`config.mk`:
```
export PLATFORM = ihp-sg13g2
export DESIGN_NAME = control_unit
export DESIGN_NICKNAME = d
export VERILOG_FILES = /design/src/rtl/control_unit.sv
export SDC_FILE = /design/constraint.sdc
export NUM_CORES = 1
export LEC_CHECK = 0
export BUFFER_PORTS_ARGS = -buffer_cell sg13g2_buf_4
export CORE_AREA = 30 30 93 96
export DETAILED_ROUTE_END_ITERATION = 8
export DIE_AREA = 0 0 123 126
export HOLD_SLACK_MARGIN = 0.12
export PLACE_DENSITY_LB_ADDON = 0.05
export SYNTH_ARGS = -nofsm -noshare
export SYNTH_HDL_FRONTEND = slang
export SYNTH_SLANG_ARGS = --single-unit
```
`constraint.sdc`:
```
create_clock -name clk -period 1.5 [get_ports clk]
set_input_delay 0.15 -clock clk [delete_from_list [all_inputs] [get_ports clk]]
set_output_delay 0.15 -clock clk [all_outputs]
set_load 0.05 [all_outputs]
```
`src/rtl/control_unit.sv`:
```
// control_unit: instruction decode, Z/C flags and RUN/HALTED sequencing for the microc datapath.
// Optional build macro CONTROL_UNIT_ICOUNT_EN: when defined, a wrapping retired-instruction
// counter drives icount; when undefined, icount is tied to zero.
module control_unit #(
  parameter int unsigned ICNT_W = 16
) (
  input  logic              clk,
  input  logic              reset,
  input  logic [5:0]        opcode,
  input  logic              zero,
  input  logic              carry,
  output logic              s_skip,
  output logic              s_inc,
  output logic              s_inm,
  output logic              we,
  output logic [2:0]        ALUOp,
  output logic              flag_z,
  output logic              flag_c,
  output logic              halted,
  output logic              illegal,
  output logic [ICNT_W-1:0] icount
);

  typedef enum logic [0:0] {StRun, StHalted} state_e;

  state_e state_q;
  logic   flag_z_q, flag_c_q, illegal_q;
  logic   dec_alu, dec_halt, dec_rsvd;
  logic   run_en;

  // State only advances in RUN outside of reset
  assign run_en = !reset && (state_q == StRun);

  // Opcode class, independent of state; feeds the sequential updates
  always_comb begin
    dec_alu  = 1'b0;
    dec_halt = 1'b0;
    dec_rsvd = 1'b0;
    casez (opcode)
      6'b0?????: dec_alu = 1'b1;
      6'b1000??, 6'b1001??,
      6'b101000, 6'b101001, 6'b101010,
      6'b101011, 6'b101100, 6'b101101: ;
      6'b111111: dec_halt = 1'b1;
      default:   dec_rsvd = 1'b1;
    endcase
  end

  // Datapath control: NOP values by default, forced during reset and while halted
  always_comb begin
    s_inc  = 1'b1;
    s_skip = 1'b0;
    s_inm  = 1'b0;
    we     = 1'b0;
    ALUOp  = 3'b000;
    if (reset) begin
      // keep NOP values
    end else if (state_q == StHalted) begin
      s_inc = 1'b0;
    end else begin
      unique casez (opcode)
        6'b0?????: begin
          we    = 1'b1;
          ALUOp = opcode[4:2];
        end
        6'b1000??: begin
          we    = 1'b1;
          s_inm = 1'b1;
        end
        6'b101000: s_inc  = 1'b0;
        6'b101001: s_inc  = ~flag_z_q;
        6'b101010: s_inc  = flag_z_q;
        6'b101011: s_inc  = ~flag_c_q;
        6'b101100: s_skip = flag_z_q;
        6'b101101: s_skip = flag_c_q;
        // Offset field of HALT is zero, so a relative jump holds the PC
        6'b111111: s_inc  = 1'b0;
        default: ;
      endcase
    end
  end

  // FSM, architectural flags and sticky illegal bit
  always_ff @(posedge clk) begin
    if (reset) begin
      state_q   <= StRun;
      flag_z_q  <= 1'b0;
      flag_c_q  <= 1'b0;
      illegal_q <= 1'b0;
    end else if (state_q == StRun) begin
      if (dec_alu) begin
        flag_z_q <= zero;
        flag_c_q <= carry;
      end
      if (dec_rsvd) illegal_q <= 1'b1;
      if (dec_halt) state_q <= StHalted;
    end
  end

`ifdef CONTROL_UNIT_ICOUNT_EN
  logic [ICNT_W-1:0] icount_q;

  // Counts every RUN cycle including the HALT itself; wraps naturally
  always_ff @(posedge clk) begin
    if (reset) begin
      icount_q <= '0;
    end else if (run_en) begin
      icount_q <= icount_q + 1'b1;
    end
  end

  assign icount = icount_q;
`else
  logic unused_run_en;
  assign unused_run_en = run_en;
  assign icount = '0;
`endif

  assign flag_z  = flag_z_q;
  assign flag_c  = flag_c_q;
  assign illegal = illegal_q;
  assign halted  = (state_q == StHalted);

endmodule

```
`ihp-sg13g2_excerpts/config.mk`:
```
# From ihp-sg13g2/config.mk (excerpt)
# A value set with ?= is a default, which the design's own settings replace.
export DONT_USE_CELLS += \
sg13g2_lgcp_1 \
sg13g2_sighold \
sg13g2_slgcp_1 \
sg13g2_dfrbp_2
export MIN_ROUTING_LAYER    ?= Metal2
export MAX_ROUTING_LAYER    ?= Metal5
```
`ihp-sg13g2_excerpts/tech.lef`:
```
# From ihp-sg13g2/lef/sg13g2_tech.lef (excerpt)
LAYER Metal2
  TYPE ROUTING ;
  DIRECTION VERTICAL ;
  PITCH 0.48 ;
  WIDTH 0.20 ;
END Metal2
LAYER Metal3
  TYPE ROUTING ;
  DIRECTION HORIZONTAL ;
  PITCH 0.42 ;
  WIDTH 0.20 ;
END Metal3
LAYER Metal4
  TYPE ROUTING ;
  DIRECTION VERTICAL ;
  PITCH 0.48 ;
  WIDTH 0.20 ;
END Metal4
LAYER Metal5
  TYPE ROUTING ;
  DIRECTION HORIZONTAL ;
  PITCH 0.42 ;
  WIDTH 0.20 ;
END Metal5
# From ihp-sg13g2/lef/sg13g2_stdcell.lef (excerpt)
SITE CoreSite
  CLASS CORE ;
  SIZE 0.48 BY 3.78 ;
END CoreSite
```
`ihp-sg13g2_excerpts/setRC.tcl`:
```
# From ihp-sg13g2/setRC.tcl (excerpt)
# kohm/um and pF/um, for estimates until the routed wires are extracted.
set_layer_rc -layer Metal2 -resistance 2.53519E-03 -capacitance 1.69121E-04
set_layer_rc -layer Metal3 -resistance 1.54329E-03 -capacitance 1.82832E-04
set_layer_rc -layer Metal4 -resistance 6.31424E-04 -capacitance 1.66454E-04
set_layer_rc -layer Metal5 -resistance 6.84051E-04 -capacitance 8.57431E-05
set_wire_rc -signal -resistance 2.07259E-03 -capacitance 1.73072E-04
set_wire_rc -clock -resistance 2.48603E-03 -capacitance 1.44812E-04
```
`ihp-sg13g2_excerpts/cells.lib`:
```
/* Parts of the Liberty data used for synthesis and timing (excerpt, values as in the source). It
   holds, for a selection of cell families, the type with the most total area after synthesis (run
   1). It also covers part of the worst setup path after synthesis (run 1). Delay tables are given
   for some arcs of that path, cut to the rows and columns near its slews and loads. Further tables
   are examples, with their first few index points only. Other cells, attributes and tables are
   omitted. */
/* ihp-sg13g2/lib/sg13g2_stdcell_typ_1p20V_25C.lib */
library (sg13g2_stdcell_typ_1p20V_25C) {
  delay_model : table_lookup;
  capacitive_load_unit (1,pf);
  leakage_power_unit : "1pW";
  time_unit : "1ns";
  voltage_unit : "1V";
  nom_temperature : 25;
  nom_voltage : 1.2;
  operating_conditions (sg13g2_stdcell_typ_1p20V_25C) {
    process : 1;
    temperature : 25;
    voltage : 1.2;
  }
  lu_table_template (TIMING_DELAY_7x7ds1) {
    variable_1 : input_net_transition;
    variable_2 : total_output_net_capacitance;
  }
  power_lut_template (passive_POWER_7x1ds1) {
    variable_1 : input_transition_time;
  }
  cell (sg13g2_a21oi_1) {
    area : 9.072;
    cell_leakage_power : 114.477;
    pin (Y) {
      direction : "output";
      function : "!((A1*A2)+B1)";
      max_capacitance : 0.3;
    }
    pin (A1) {
      direction : "input";
      capacitance : 0.00301392;
      rise_capacitance : 0.00298592;
      fall_capacitance : 0.00304192;
    }
    pin (A2) {
      direction : "input";
      capacitance : 0.00304949;
      rise_capacitance : 0.00309582;
      fall_capacitance : 0.00300316;
    }
    pin (B1) {
      direction : "input";
      capacitance : 0.00287829;
      rise_capacitance : 0.0029488;
      fall_capacitance : 0.00280779;
    }
  }
  cell (sg13g2_buf_1) {
    area : 7.2576;
    cell_leakage_power : 110.317;
    pin (X) {
      direction : "output";
      function : "A";
      max_capacitance : 0.3;
    }
    pin (A) {
      direction : "input";
      capacitance : 0.00226339;
      rise_capacitance : 0.00229273;
      fall_capacitance : 0.00223405;
    }
  }
  cell (sg13g2_dfrbpq_1) {
    area : 48.9888;
    cell_leakage_power : 510.516;
    pin (Q) {
      direction : "output";
      function : "IQ";
      max_capacitance : 0.3;
      timing () {
        related_pin : "CLK";
        timing_sense : non_unate;
        timing_type : rising_edge;
        cell_fall (TIMING_DELAY_7x7ds1) {
          index_1 ("0.0186, 0.0966");
          index_2 ("0.0648, 0.108, 0.18");
          values ( \
            "0.300859, 0.396453, 0.555453", \
            "0.338701, 0.434144, 0.593605" \
          );
        }
      }
    }
    pin (CLK) {
      direction : "input";
      capacitance : 0.00276968;
      rise_capacitance : 0.00296935;
      fall_capacitance : 0.00253673;
      internal_power () {
        rise_power (passive_POWER_7x1ds1) {
          index_1 ("0.0186, 0.0966");
          values ( \
            "0.0110468, 0.0106605" \
          );
        }
      }
    }
    pin (D) {
      direction : "input";
      capacitance : 0.00141962;
      rise_capacitance : 0.00140953;
      fall_capacitance : 0.00142972;
    }
    pin (RESET_B) {
      direction : "input";
      capacitance : 0.00508666;
      rise_capacitance : 0.00509659;
      fall_capacitance : 0.00507838;
    }
    ff (IQ,IQN) {
      clear : "RESET_B'";
      clocked_on : "CLK";
      next_state : "D";
    }
  }
  cell (sg13g2_nand2b_1) {
    area : 9.072;
    pin (Y) {
      direction : "output";
      function : "!(!A_N*B)";
      max_capacitance : 0.3;
      timing () {
        related_pin : "A_N";
        timing_sense : positive_unate;
        timing_type : combinational;
        cell_fall (TIMING_DELAY_7x7ds1) {
          index_1 ("0.174, 0.3294, 0.6408");
          index_2 ("0.001, 0.0234, 0.039");
          values ( \
            "0.11484, 0.211766, 0.276001", \
            "0.142651, 0.240671, 0.305152", \
            "0.179495, 0.280579, 0.34457" \
          );
        }
      }
    }
    pin (A_N) {
      direction : "input";
      capacitance : 0.00224218;
      rise_capacitance : 0.0022721;
      fall_capacitance : 0.00221226;
    }
    pin (B) {
      direction : "input";
      capacitance : 0.00302537;
      rise_capacitance : 0.00314371;
      fall_capacitance : 0.00290704;
    }
  }
  cell (sg13g2_nor4_1) {
    area : 10.8864;
    pin (Y) {
      direction : "output";
      function : "!(A+B+C+D)";
      max_capacitance : 0.3;
      timing () {
        related_pin : "B";
        timing_sense : negative_unate;
        timing_type : combinational;
        cell_rise (TIMING_DELAY_7x7ds1) {
          index_1 ("0.0186, 0.0966, 0.174");
          index_2 ("0.039, 0.0648");
          values ( \
            "0.561058, 0.863887", \
            "0.587948, 0.891238", \
            "0.609337, 0.912966" \
          );
        }
      }
    }
    pin (A) {
      direction : "input";
      capacitance : 0.00298675;
      rise_capacitance : 0.0029524;
      fall_capacitance : 0.00302109;
    }
    pin (B) {
      direction : "input";
      capacitance : 0.003003;
      rise_capacitance : 0.00299387;
      fall_capacitance : 0.00301212;
    }
    pin (C) {
      direction : "input";
      capacitance : 0.00297233;
      rise_capacitance : 0.00298617;
      fall_capacitance : 0.00295848;
    }
    pin (D) {
      direction : "input";
      capacitance : 0.00283259;
      rise_capacitance : 0.00292446;
      fall_capacitance : 0.00274073;
    }
  }
  cell (sg13g2_or3_1) {
    area : 12.7008;
    pin (X) {
      direction : "output";
      function : "(A+B+C)";
      max_capacitance : 0.3;
      timing () {
        related_pin : "C";
        timing_sense : positive_unate;
        timing_type : combinational;
        cell_fall (TIMING_DELAY_7x7ds1) {
          index_1 ("0.0186, 0.0966");
          index_2 ("0.001, 0.0234");
          values ( \
            "0.11264, 0.18736", \
            "0.141305, 0.216676" \
          );
        }
      }
    }
    pin (A) {
      direction : "input";
      capacitance : 0.00259423;
      rise_capacitance : 0.00260481;
      fall_capacitance : 0.00258366;
    }
    pin (B) {
      direction : "input";
      capacitance : 0.00252763;
      rise_capacitance : 0.00256438;
      fall_capacitance : 0.00249088;
    }
    pin (C) {
      direction : "input";
      capacitance : 0.00240308;
      rise_capacitance : 0.00249939;
      fall_capacitance : 0.00230678;
    }
  }
}
```
; Use of the excerpt's cells after synthesis (run 1)
[synth_cell_usage]
columns = lib_cell, n, area_um2
row1 = dfrbpq_1, 4, 196.0
row2 = buf_1, 16, 116.1
row3 = a21oi_1, 6, 54.4
row4 = nand2b_1, 2, 18.1
row5 = or3_1, 1, 12.7
row6 = nor4_1, 1, 10.9
row7 = types not in the excerpt (16), 28, 261.2
row8 = total, 58, 669.5

; Slew, load and delay along the worst setup path after synthesis (run 1)
; OpenSTA, ideal clock, no wires.
[synth_path_start]
path_type = reg-to-output
launch_clk_at_ns = 0.0000
[synth_arcs]
columns = lib_cell, arc, edge_in_out, input_slew_ns, output_load_pF, arc_delay_ns, out_arrival_ns
row1 = dfrbpq_1, CLK to Q, rise to fall, 0.0000, 0.0672, 0.2972, 0.2972
row2 = nand2b_1, A_N to Y, fall to fall, 0.2092, 0.0051, 0.1390, 0.4362
row3 = or3_1, C to X, fall to fall, 0.0499, 0.0084, 0.1490, 0.5851
row4 = nor4_1, B to Y, fall to rise, 0.0506, 0.0500, 0.7013, 1.2864
[synth_capture]
t_arrival_ns = 1.2864
required_time_ns = 1.3500
slack_ns = 0.0636

==> results of run 1 <==
-- routing by layer --
layer	global-route usage (%)	routed length (um)	vias to the layer above
Metal1	-	-	209
Metal2	6.15	1530	137
Metal3	2.95	875	0
Metal4	0	0	0
Metal5	0	0	-
-- power by group --
group	internal, mW	total (mW)	switching [mW]
sequential	0.151	0.154	0.00341
combinational	0.0312	0.111	0.0800
clock	0.0390	0.0661	0.0269
-- worst reg2reg max path, stage delays in order (launching register included) --
cell             delay, ns
sg13g2_dfrbpq_1       0.24
sg13g2_nand2b_1       0.13
sg13g2_a21oi_1        0.09
sg13g2_a21oi_1        0.08
sg13g2_nor2_1         0.05
-- state kept, by name, summed over array words and instances (netlist names) --
name and cells:
flag_z 1, illegal 1, halted 1, flag_c 1
-- stage by stage --
step / setup slack [ns] / instance area [sq um] / hold WS (ns) / total power [mW]
after global placement: 0.465 / 974 / 0.292 / 0.267
after detailed placement: 0.461 / 974 / 0.287 / 0.266
after CTS: 0.299 / 1000 / 0.169 / 0.333
after global routing: 0.211 / 1000 / 0.171 / 0.348
final: 0.323 / 1000 / 0.167 / 0.331
after floorplan: 0.0636 / 800 / 0.203 / 0.236
-- cells by family after synthesis --
family                 synth area share, %
muxes                                 5.42
DFF                                   29.3
and+or+nand+nor                       29.0
other                                 2.17
buffers and inverters                 19.8
AOI/OAI and AO/OA                     14.4
-- area by class of cell --
| class | instances | area (sq um) |
|---|---|---|
| clock buffers | 3 | 27.2 |
| fillers | 295 | 3010 |
| inverters | 3 | 16.3 |
| multi-input cells | 33 | 327 |
| flip-flops and latches | 4 | 196 |
| tie cells | 20 | 145 |
| repair buffers | 20 | 290 |
-- final timing paths --
check | slack, ns | depth (start not counted) | to
min reg2reg | 0.29 | 2 | illegal
max reg2reg | 0.79 | 4 | illegal
min | 0.17 | 2 | flag_c
max | 0.32 | 4 | s_skip
-- layout by cell type (no fill, tap or decap), types with 3 or more instances in the layout --
| cell | instances |
|---|---|
| sg13g2_nand2_1 | 4 |
| sg13g2_tiehi | 4 |
| sg13g2_and2_1 | 3 |
| sg13g2_buf_4 | 20 |
| sg13g2_inv_1 | 3 |
| sg13g2_a21oi_1 | 6 |
| sg13g2_buf_2 | 3 |
| sg13g2_tielo | 16 |
| sg13g2_dfrbpq_1 | 4 |
==> impl_metrics.yaml, run 1 <==
timing:
  portion_of_the_clock_cycle_consumed_by_the_worst_path_in_the_final_layout_pct: 78.5
  drv_fanout: 0
  tightest_slew_ns: 0.242
  finalHoldViolations: 0
  setup_violations: 0
  setup_skew_ns: 0.00187
  timing.fmax_ghz: 0.849
  rsz0062_at_grt: "false"
  setup-tns-final_ns: 0
  final_period_minus_worst_setup_slack_ns: 1.18
  finalMaxSlewViolations: 0
  worst_slew_margin_rel_pct: 90.3
yosys:
  synth.top_cells.by_count: "16 x sg13g2_buf_1, 6 x sg13g2_a21oi_1, 4 x sg13g2_dfrbpq_1, 4 x sg13g2_nand2_1"
  synth_top_area_cell: "sg13g2_dfrbpq_1"
  synth.top_cell.area_share_pct: 29.3
  postSynthCellCount: 58
  post_synth_num_cell_types: 22
  mappedNetlistArea_sq_um: 670
  cell_with_the_most_instances_after_synthesis: "sg13g2_buf_1"
  postSynth.topFlopCell: "sg13g2_dfrbpq_1"
  avg_inst_size_synth_sq_um: 11.5
  post_synth_main_area_contributors: "sg13g2_dfrbpq_1 29%, sg13g2_buf_1 17%, sg13g2_a21oi_1 8.1%, sg13g2_mux2_1 5.4%, sg13g2_nand2_1 4.3%"
  sequential_share_of_the_synthesized_area_pct: 29.3
  yosysWarnings: 1
  synth-seq-cells: 4
setup_path:
  critical_path.top_delay_family: "simple AND/OR/NAND/NOR gates"
  critical_path_peak_fanout: 7
  cp_data_required_time_ns: 1.35
  timing.critical_path.buf_inv: 1
  end_kind: "output pin"
  setup.worst_path.start_class: "flip-flop"
  crit_path_top_delay_cell: "sg13g2_dfrbpq_1"
  timing.critical_path.cells: "nand2b_1 -> or3_1 -> nor4_1 -> buf_4"
  r2r-start: "halted"
  worst_setup_path_startpoint: "halted"
  critical_path_arrival_ns: 1.03
  cp_class: "flip-flop to output pin"
  critPathMaxStageDelay_ns: 0.24
clocking:
  buffer_count_from_post_cts_setup_fixing: 0
  clk_root_buffer_cell: "sg13g2_buf_2"
  cts.path.max_buffers: 2
  clkSinkCount: 4
  clk_pin_slew_worst_paths_ns: 0.03
  cts_tree: "done"
  post_cts_hold_buffer_count: 0
  tritoncts.num_buffers: 3
  cts_resized: 0
  htree_levels: 1
  clock_insertion_delay_at_the_later_pin_of_the_skew_report_ns: 0.14
drt:
  dr.first_iter.drc_count: 4
  firstDrtPassIters: 2
  routed-via-count: 346
  drt-total-wl_mm: 2.41
  final_antenna_net_count: 0
  drt_drc_violations_left: 0
  route.detailed.wl_per_inst_um: 29.0
  detail_route.vias_per_cell: 4.17
floorplanning:
  num_io_pins: 37
  coreArea_sq_um: 4010
  design.die.area_sq_um: 15500
  floorplan.initialDensity_pct: 16.7
  die_height_um: 126
  taps: 0
  die_w_um: 123
  number_of_cell_rows: 17
finish:
  n_antenna_cell: 0
  design.final.nets: 95
  post_route_cells_drive_above_1_share_pct: 28.9
  area_grow_syn2layout_pct: 49.6
  stdcell_count: 83
  utilization_pct: 25.0
global_route:
  grt_start_max_net_pins: 8
  first_global_vias: 407
  antenna_violations_before_repair: 0
  grt_first_pass_wirelength_mm: 3.36
  globalRouteTotalUtil_pct: 2.17
  grt_total_ovfl: 0
place:
  place_congestion: 0.503
  dpl.hpwl_mm: 2.19
  port_buffers: 20
  placed_cells_incl_taps: 80
pwr:
  vdd_ir_drop_max_mv: 1.58
  leakage_power_of_the_design_nw: 190
  power-per-cell-area_nw_per_um2: 331
job:
  drv.max_cap_violation_count: 0
min_path:
  timing.hold.worst.start: "reset"
  timing.hold.worst.class: "input port to flip-flop"
outcome:
  outcome: "completed"
Power figures use the tool's default switching activity.
==> run 2: changes to the inputs <==
clock period = 1.2 ns   (was 1.5 ns; I/O delays follow)
==> run 2 against run 1 <==
Net effect: clock power is 42% higher; first-iteration DRC count increased to 3.3 times the previous value; combinational power up 26%; worst setup slack got worse by 0.20 ns; die area is the same; sequential power increased by 26%; critical endpoint is now s_inc; largest cell class unchanged.
==> impl_metrics.yaml, run 2 (synthesized netlist as in run 1, its figures left out) <==
outcome:
  outcome: "completed"
finish:
  utilization_pct: 25.6
  design.final.nets: 95
  area_grow_syn2layout_pct: 53.1
  most-common-layout-cells: "20 x sg13g2_buf_4, 16 x sg13g2_tielo, 6 x sg13g2_a21oi_1, 4 x sg13g2_nand2_1, 4 x sg13g2_tiehi"
  n_antenna_cell: 0
  finish.instance_area_sq_um: 1030
  layout_commonest_cell: "sg13g2_buf_4"
  post_route_cells_drive_above_1_share_pct: 33.3
  stdcell_count: 84
drt:
  drt_drc_violations_left: 0
  route.metal4.wl_um: 0
  wl_metal2_mm: 1.46
  dr.first_iter.drc_count: 13
  final_antenna_net_count: 0
  drt-total-wl_mm: 2.36
  routed-via-count: 364
  firstDrtPassIters: 4
  metal3_length_um: 904
  detail_route.vias_per_cell: 4.33
  route.detailed.wl_per_inst_um: 28.1
global_route:
  first_global_vias: 403
  globalRouteTotalUtil_pct: 2.08
  grtUsagemetal4_pct: 0
  grt_first_pass_wirelength_mm: 3.27
  grt_start_max_net_pins: 8
  grt_total_ovfl: 0
  metal2_usage_pct: 6.10
  antenna_violations_before_repair: 0
  top_usage_layer: "Metal2"
  globalRoutemetal3Util_pct: 2.68
setup_path:
  timing.critical_path.buf_inv: 1
  end_kind: "output pin"
  timing.critical_path.cells: "mux2_1 -> a22oi_1 -> mux2_1 -> a21o_1 -> buf_4"
  timing.reg2reg.worst_path_depth: 4
  cp_data_required_time_ns: 1.08
  critical_path_arrival_ns: 0.96
  cp_class: "flip-flop to output pin"
  critical_path.top_delay_family: "multiplexers"
  reg2reg_to: "illegal"
  critPathMaxStageDelay_ns: 0.22
  r2r-start: "halted"
  setup_slack_on_the_worst_flop_to_flop_path_ns: 0.54
  crit_path_top_delay_cell: "sg13g2_dfrbpq_2"
  setup.worst_path.start_class: "flip-flop"
  critical_path_peak_fanout: 6
  critPathMostFrequentCell: "sg13g2_mux2_1"
place:
  dpl_cell_area_sq_um: 989
  placed_cells_incl_taps: 80
  dpl.hpwl_mm: 2.19
  place_congestion: 0.493
  port_buffers: 20
floorplanning:
  number_of_cell_rows: 17
  taps: 0
  die_w_um: 123
  num_io_pins: 37
  coreArea_sq_um: 4010
  die_height_um: 126
  floorplan.initialDensity_pct: 16.7
  design.die.area_sq_um: 15500
clocking:
  clock_insertion_delay_at_the_later_pin_of_the_skew_report_ns: 0.14
  tritoncts.num_buffers: 3
  htree_levels: 1
  clk_root_buffer_cell: "sg13g2_buf_2"
  clk_pin_slew_worst_paths_ns: 0.03
  clkSinkCount: 4
  cts_tree: "done"
  buffer_count_from_post_cts_setup_fixing: 0
  cts.path.max_buffers: 2
timing:
  rsz0062_at_grt: "false"
  tightest_slew_ns: 0.230
  finalHoldViolations: 0
  portion_of_the_clock_cycle_consumed_by_the_worst_path_in_the_final_layout_pct: 90.0
  setup-tns-final_ns: 0
  worst_slew_margin_rel_pct: 90.8
  setup_skew_ns: 0.000567
  final_period_minus_worst_setup_slack_ns: 1.08
  timing.fmax_ghz: 0.926
  drv_fanout: 0
  setup_violations: 0
  finalMaxSlewViolations: 0
min_path:
  timing.hold.worst.start: "reset"
  hold_path_end: "flag_c"
  hold-path-cell-count: 2
  timing.hold.worst.class: "input port to flip-flop"
pwr:
  power-per-cell-area_nw_per_um2: 417
  vdd_ir_drop_max_mv: 3.17
  fin_total_pwr_mw: 0.428
  leakage_power_of_the_design_nw: 188
job:
  drv.max_cap_violation_count: 0
## run 2: cell types whose count changed in the layout (fill, tap and decap cells not counted)
| cell | previous run | this run |
|---|---|---|
| sg13g2_nor4_1 | 1 | 0 |
| sg13g2_nor4_2 | 0 | 1 |
| sg13g2_buf_1 | 0 | 1 |
| sg13g2_dfrbpq_2 | 0 | 2 |
| sg13g2_or2_1 | 2 | 1 |
| sg13g2_dfrbpq_1 | 4 | 2 |
| sg13g2_or2_2 | 0 | 1 |
## run 2: per-layer routing
metal	share of wire, %	vias to the layer above
Metal5	0	-
Metal4	0	0
Metal3	38	0
Metal2	62	153
Metal1	-	211
## run 2: worst max-delay path by stage
stage	cells after the start	start	end
5_1_grt	5	flag_z	s_inc
3_3_place_gp	5	flag_z	s_inc
3_5_place_dp	5	flag_z	s_inc
6_report	5	flag_z	s_inc
2_1_floorplan	4	halted	we
4_1_cts	5	flag_z	s_inc
## run 2: per-stage QoR
stage                     hold slack [ns]  worst slack (ns)
final                               0.136             0.120
after global routing                0.134            0.0431
after CTS                           0.138            0.0608
after detailed placement            0.284             0.220
after global placement              0.283             0.216
after floorplan                     0.173           -0.0143
## run 2: power breakdown
group | internal, mW | switching [mW]
registers | 0.189 | 0.00458
clock network | 0.0581 | 0.0355
logic | 0.0395 | 0.101
## run 2: repair_timing
| item | CTS | global route |
|---|---|---|
| endpoints found under the setup margin | 0 | 1 |
| resized for setup | 0 | 1 |
| hold endpoints to repair | 0 | 0 |
| hold buffers | 0 | 0 |
## run 2: area by class of cell
| type | instances | area (sq um) |
|---|---|---|
| clock buffer | 4 | 34.5 |
| fill | 293 | 2980 |
| inverter | 3 | 16.3 |
| multi-input combinational | 33 | 339 |
| sequential | 4 | 200 |
| tie | 20 | 145 |
| timing repair buffer | 20 | 290 |
==> run 3: changes to the inputs <==
GPL_ROUTABILITY_DRIVEN = 0   (was default)
SETUP_SLACK_MARGIN = 0.5   (was default)
==> run 3 against run 2 <==
Net effect: via count shrank 0.55%; die area is the same; utilization is 3.7 points higher.
==> impl_metrics.yaml, run 3 (synthesized netlist as in run 1, its figures left out) <==
timing:
  finalHoldViolations: 0
  setup_violations: 0
  final_period_minus_worst_setup_slack_ns: 1.03
  rsz0062_at_grt: "true"
  worst_slew_margin_rel_pct: 94.4
  finalMaxSlewViolations: 0
  drv_fanout: 0
  tightest_slew_ns: 0.140
  portion_of_the_clock_cycle_consumed_by_the_worst_path_in_the_final_layout_pct: 85.4
  timing.fmax_ghz: 0.975
  setup_skew_ns: 0.00124
  final.setup.worst_slack_ns: 0.175
drt:
  firstDrtPassIters: 2
  dr.first_iter.drc_count: 16
  routed-via-count: 362
  route.detailed.wl_per_inst_um: 26.4
  final_antenna_net_count: 0
  drt_drc_violations_left: 0
  drt-total-wl_mm: 2.38
  detail_route.vias_per_cell: 4.02
floorplanning:
  number_of_cell_rows: 17
  die_w_um: 123
  coreArea_sq_um: 4010
  num_io_pins: 37
  die_height_um: 126
  design.die.area_sq_um: 15500
  taps: 0
  floorplan.initialDensity_pct: 16.7
setup_path:
  timing.critical_path.buf_inv: 1
  cp_data_required_time_ns: 1.08
  end_kind: "output pin"
  critPathMaxStageDelay_ns: 0.20
  critical_path_peak_fanout: 4
  crit_path_top_delay_cell: "sg13g2_dfrbpq_2"
  setup.worst_path.start_class: "flip-flop"
  cp_class: "flip-flop to output pin"
  timing.critical_path.cells: "mux2_1 -> a22oi_1 -> mux2_1 -> a21o_2 -> buf_8"
  critical_path_arrival_ns: 0.91
  critical_path.top_delay_family: "multiplexers"
  critPathMostFrequentCell: "sg13g2_mux2_1"
clocking:
  clock_insertion_delay_at_the_later_pin_of_the_skew_report_ns: 0.14
  clkSinkCount: 4
  cts.path.max_buffers: 2
  htree_levels: 1
  tritoncts.num_buffers: 3
  clk_pin_slew_worst_paths_ns: 0.03
  clk_root_buffer_cell: "sg13g2_buf_2"
  cts_tree: "done"
place:
  place_worst_setup_slack_ns: 0.246
  port_buffers: 20
global_route:
  antenna_violations_before_repair: 0
  grt_start_max_net_pins: 8
  globalRouteTotalUtil_pct: 2.14
  first_global_vias: 425
  grt_total_ovfl: 0
  grt_first_pass_wirelength_mm: 3.33
finish:
  fillers: 289
  design.final.nets: 102
  layout_commonest_cell: "sg13g2_tielo"
  n_antenna_cell: 0
  area_grow_syn2layout_pct: 75.1
  utilization_pct: 29.2
  most-common-layout-cells: "16 x sg13g2_tielo, 11 x sg13g2_buf_4, 9 x sg13g2_buf_8, 6 x sg13g2_a21oi_1"
  post_route_cells_drive_above_1_share_pct: 40.0
pwr:
  leakage_power_of_the_design_nw: 183
  power_frac_clock_pct: 19.0
  p_switching_mw: 0.141
  vdd_ir_drop_max_mv: 1.90
  proportion_of_power_drawn_by_combinational_gates_pct: 36.4
  sequentialPowerShare_pct: 44.6
  power-per-cell-area_nw_per_um2: 368
  intPower_mw: 0.290
  switching_share_of_power_pct: 32.7
min_path:
  timing.hold.worst.class: "input port to flip-flop"
outcome:
  outcome: "completed"
job:
  drv.max_cap_violation_count: 0
-- run 3: cell types whose count changed in the layout (fill, tap and decap cells not counted), sizes merged --
| cell | change |
|---|---|
| buf | +6 |
-- run 3: path summary, 6_finish.rpt --
| path | startpoint | end | slack [ns] | cells past startpoint |
|---|---|---|---|---|
| worst max-delay path | flag_z | s_inc | 0.17 | 5 |
| worst min-delay path | reset | halted | 0.14 | 2 |
| worst max register to register | halted | illegal | 0.47 | 6 |
| worst min register to register | illegal | illegal | 0.28 | 2 |
-- run 3: power by group through the flow --
stage / Clock, mW / Sequential, mW / Combinational [mW]
after floorplan: 0 / 0.204 / 0.0934
after global placement: 0 / 0.196 / 0.141
after detailed placement: 0 / 0.195 / 0.140
after CTS: 0.0835 / 0.192 / 0.153
after global routing: 0.0907 / 0.193 / 0.169
final: 0.0821 / 0.192 / 0.157
-- run 3: through the flow --
| stage | hold slack, ns | setup TNS (ns) | cell area, sq um | power [mW] | instances |
|---|---|---|---|---|---|
| floorplan | 0.173 | -0.0143 | 824 | 0.298 | 76 |
| global placement | 0.286 | 0 | 998 | 0.336 | 80 |
| detailed placement | 0.282 | 0 | 998 | 0.335 | 80 |
| CTS | 0.143 | 0 | 1140 | 0.429 | 89 |
| global route | 0.147 | 0 | 1170 | 0.453 | 90 |
| finish | 0.139 | 0 | 1170 | 0.432 | 90 |
-- run 3: repair_timing --
action / in CTS / in global routing
resized for setup: 9 / 4
setup buffers: 6 / 1
endpoints found under the hold margin: 0 / 0
setup endpoints to repair: 7 / 12
hold buffers: 0 / 0
gates cloned: 0 / 0
pin swaps: 8 / 5
-- run 3: cell type report --
type / instances / area (sq um) / area share (%)
Timing Repair Buffer: 27 / 426 / 36.4
Clock buffer: 3 / 27.2 / 2.32
Inverter: 3 / 16.3 / 1.39
Multi-Input combinational cell: 33 / 357 / 30.5
Tie cell: 20 / 145 / 12.4
Sequential cell: 4 / 200 / 17.0
-- run 3: per-layer routing --
metal / up-vias / part of all wire, % / wire (um) / GRT usage [%]
Metal5: - / 0 / 0 / 0
Metal4: 0 / 0 / 0 / 0
Metal3: 0 / 39 / 921 / 2.93
Metal2: 137 / 61 / 1450 / 6.04
Metal1: 225 / - / - / -
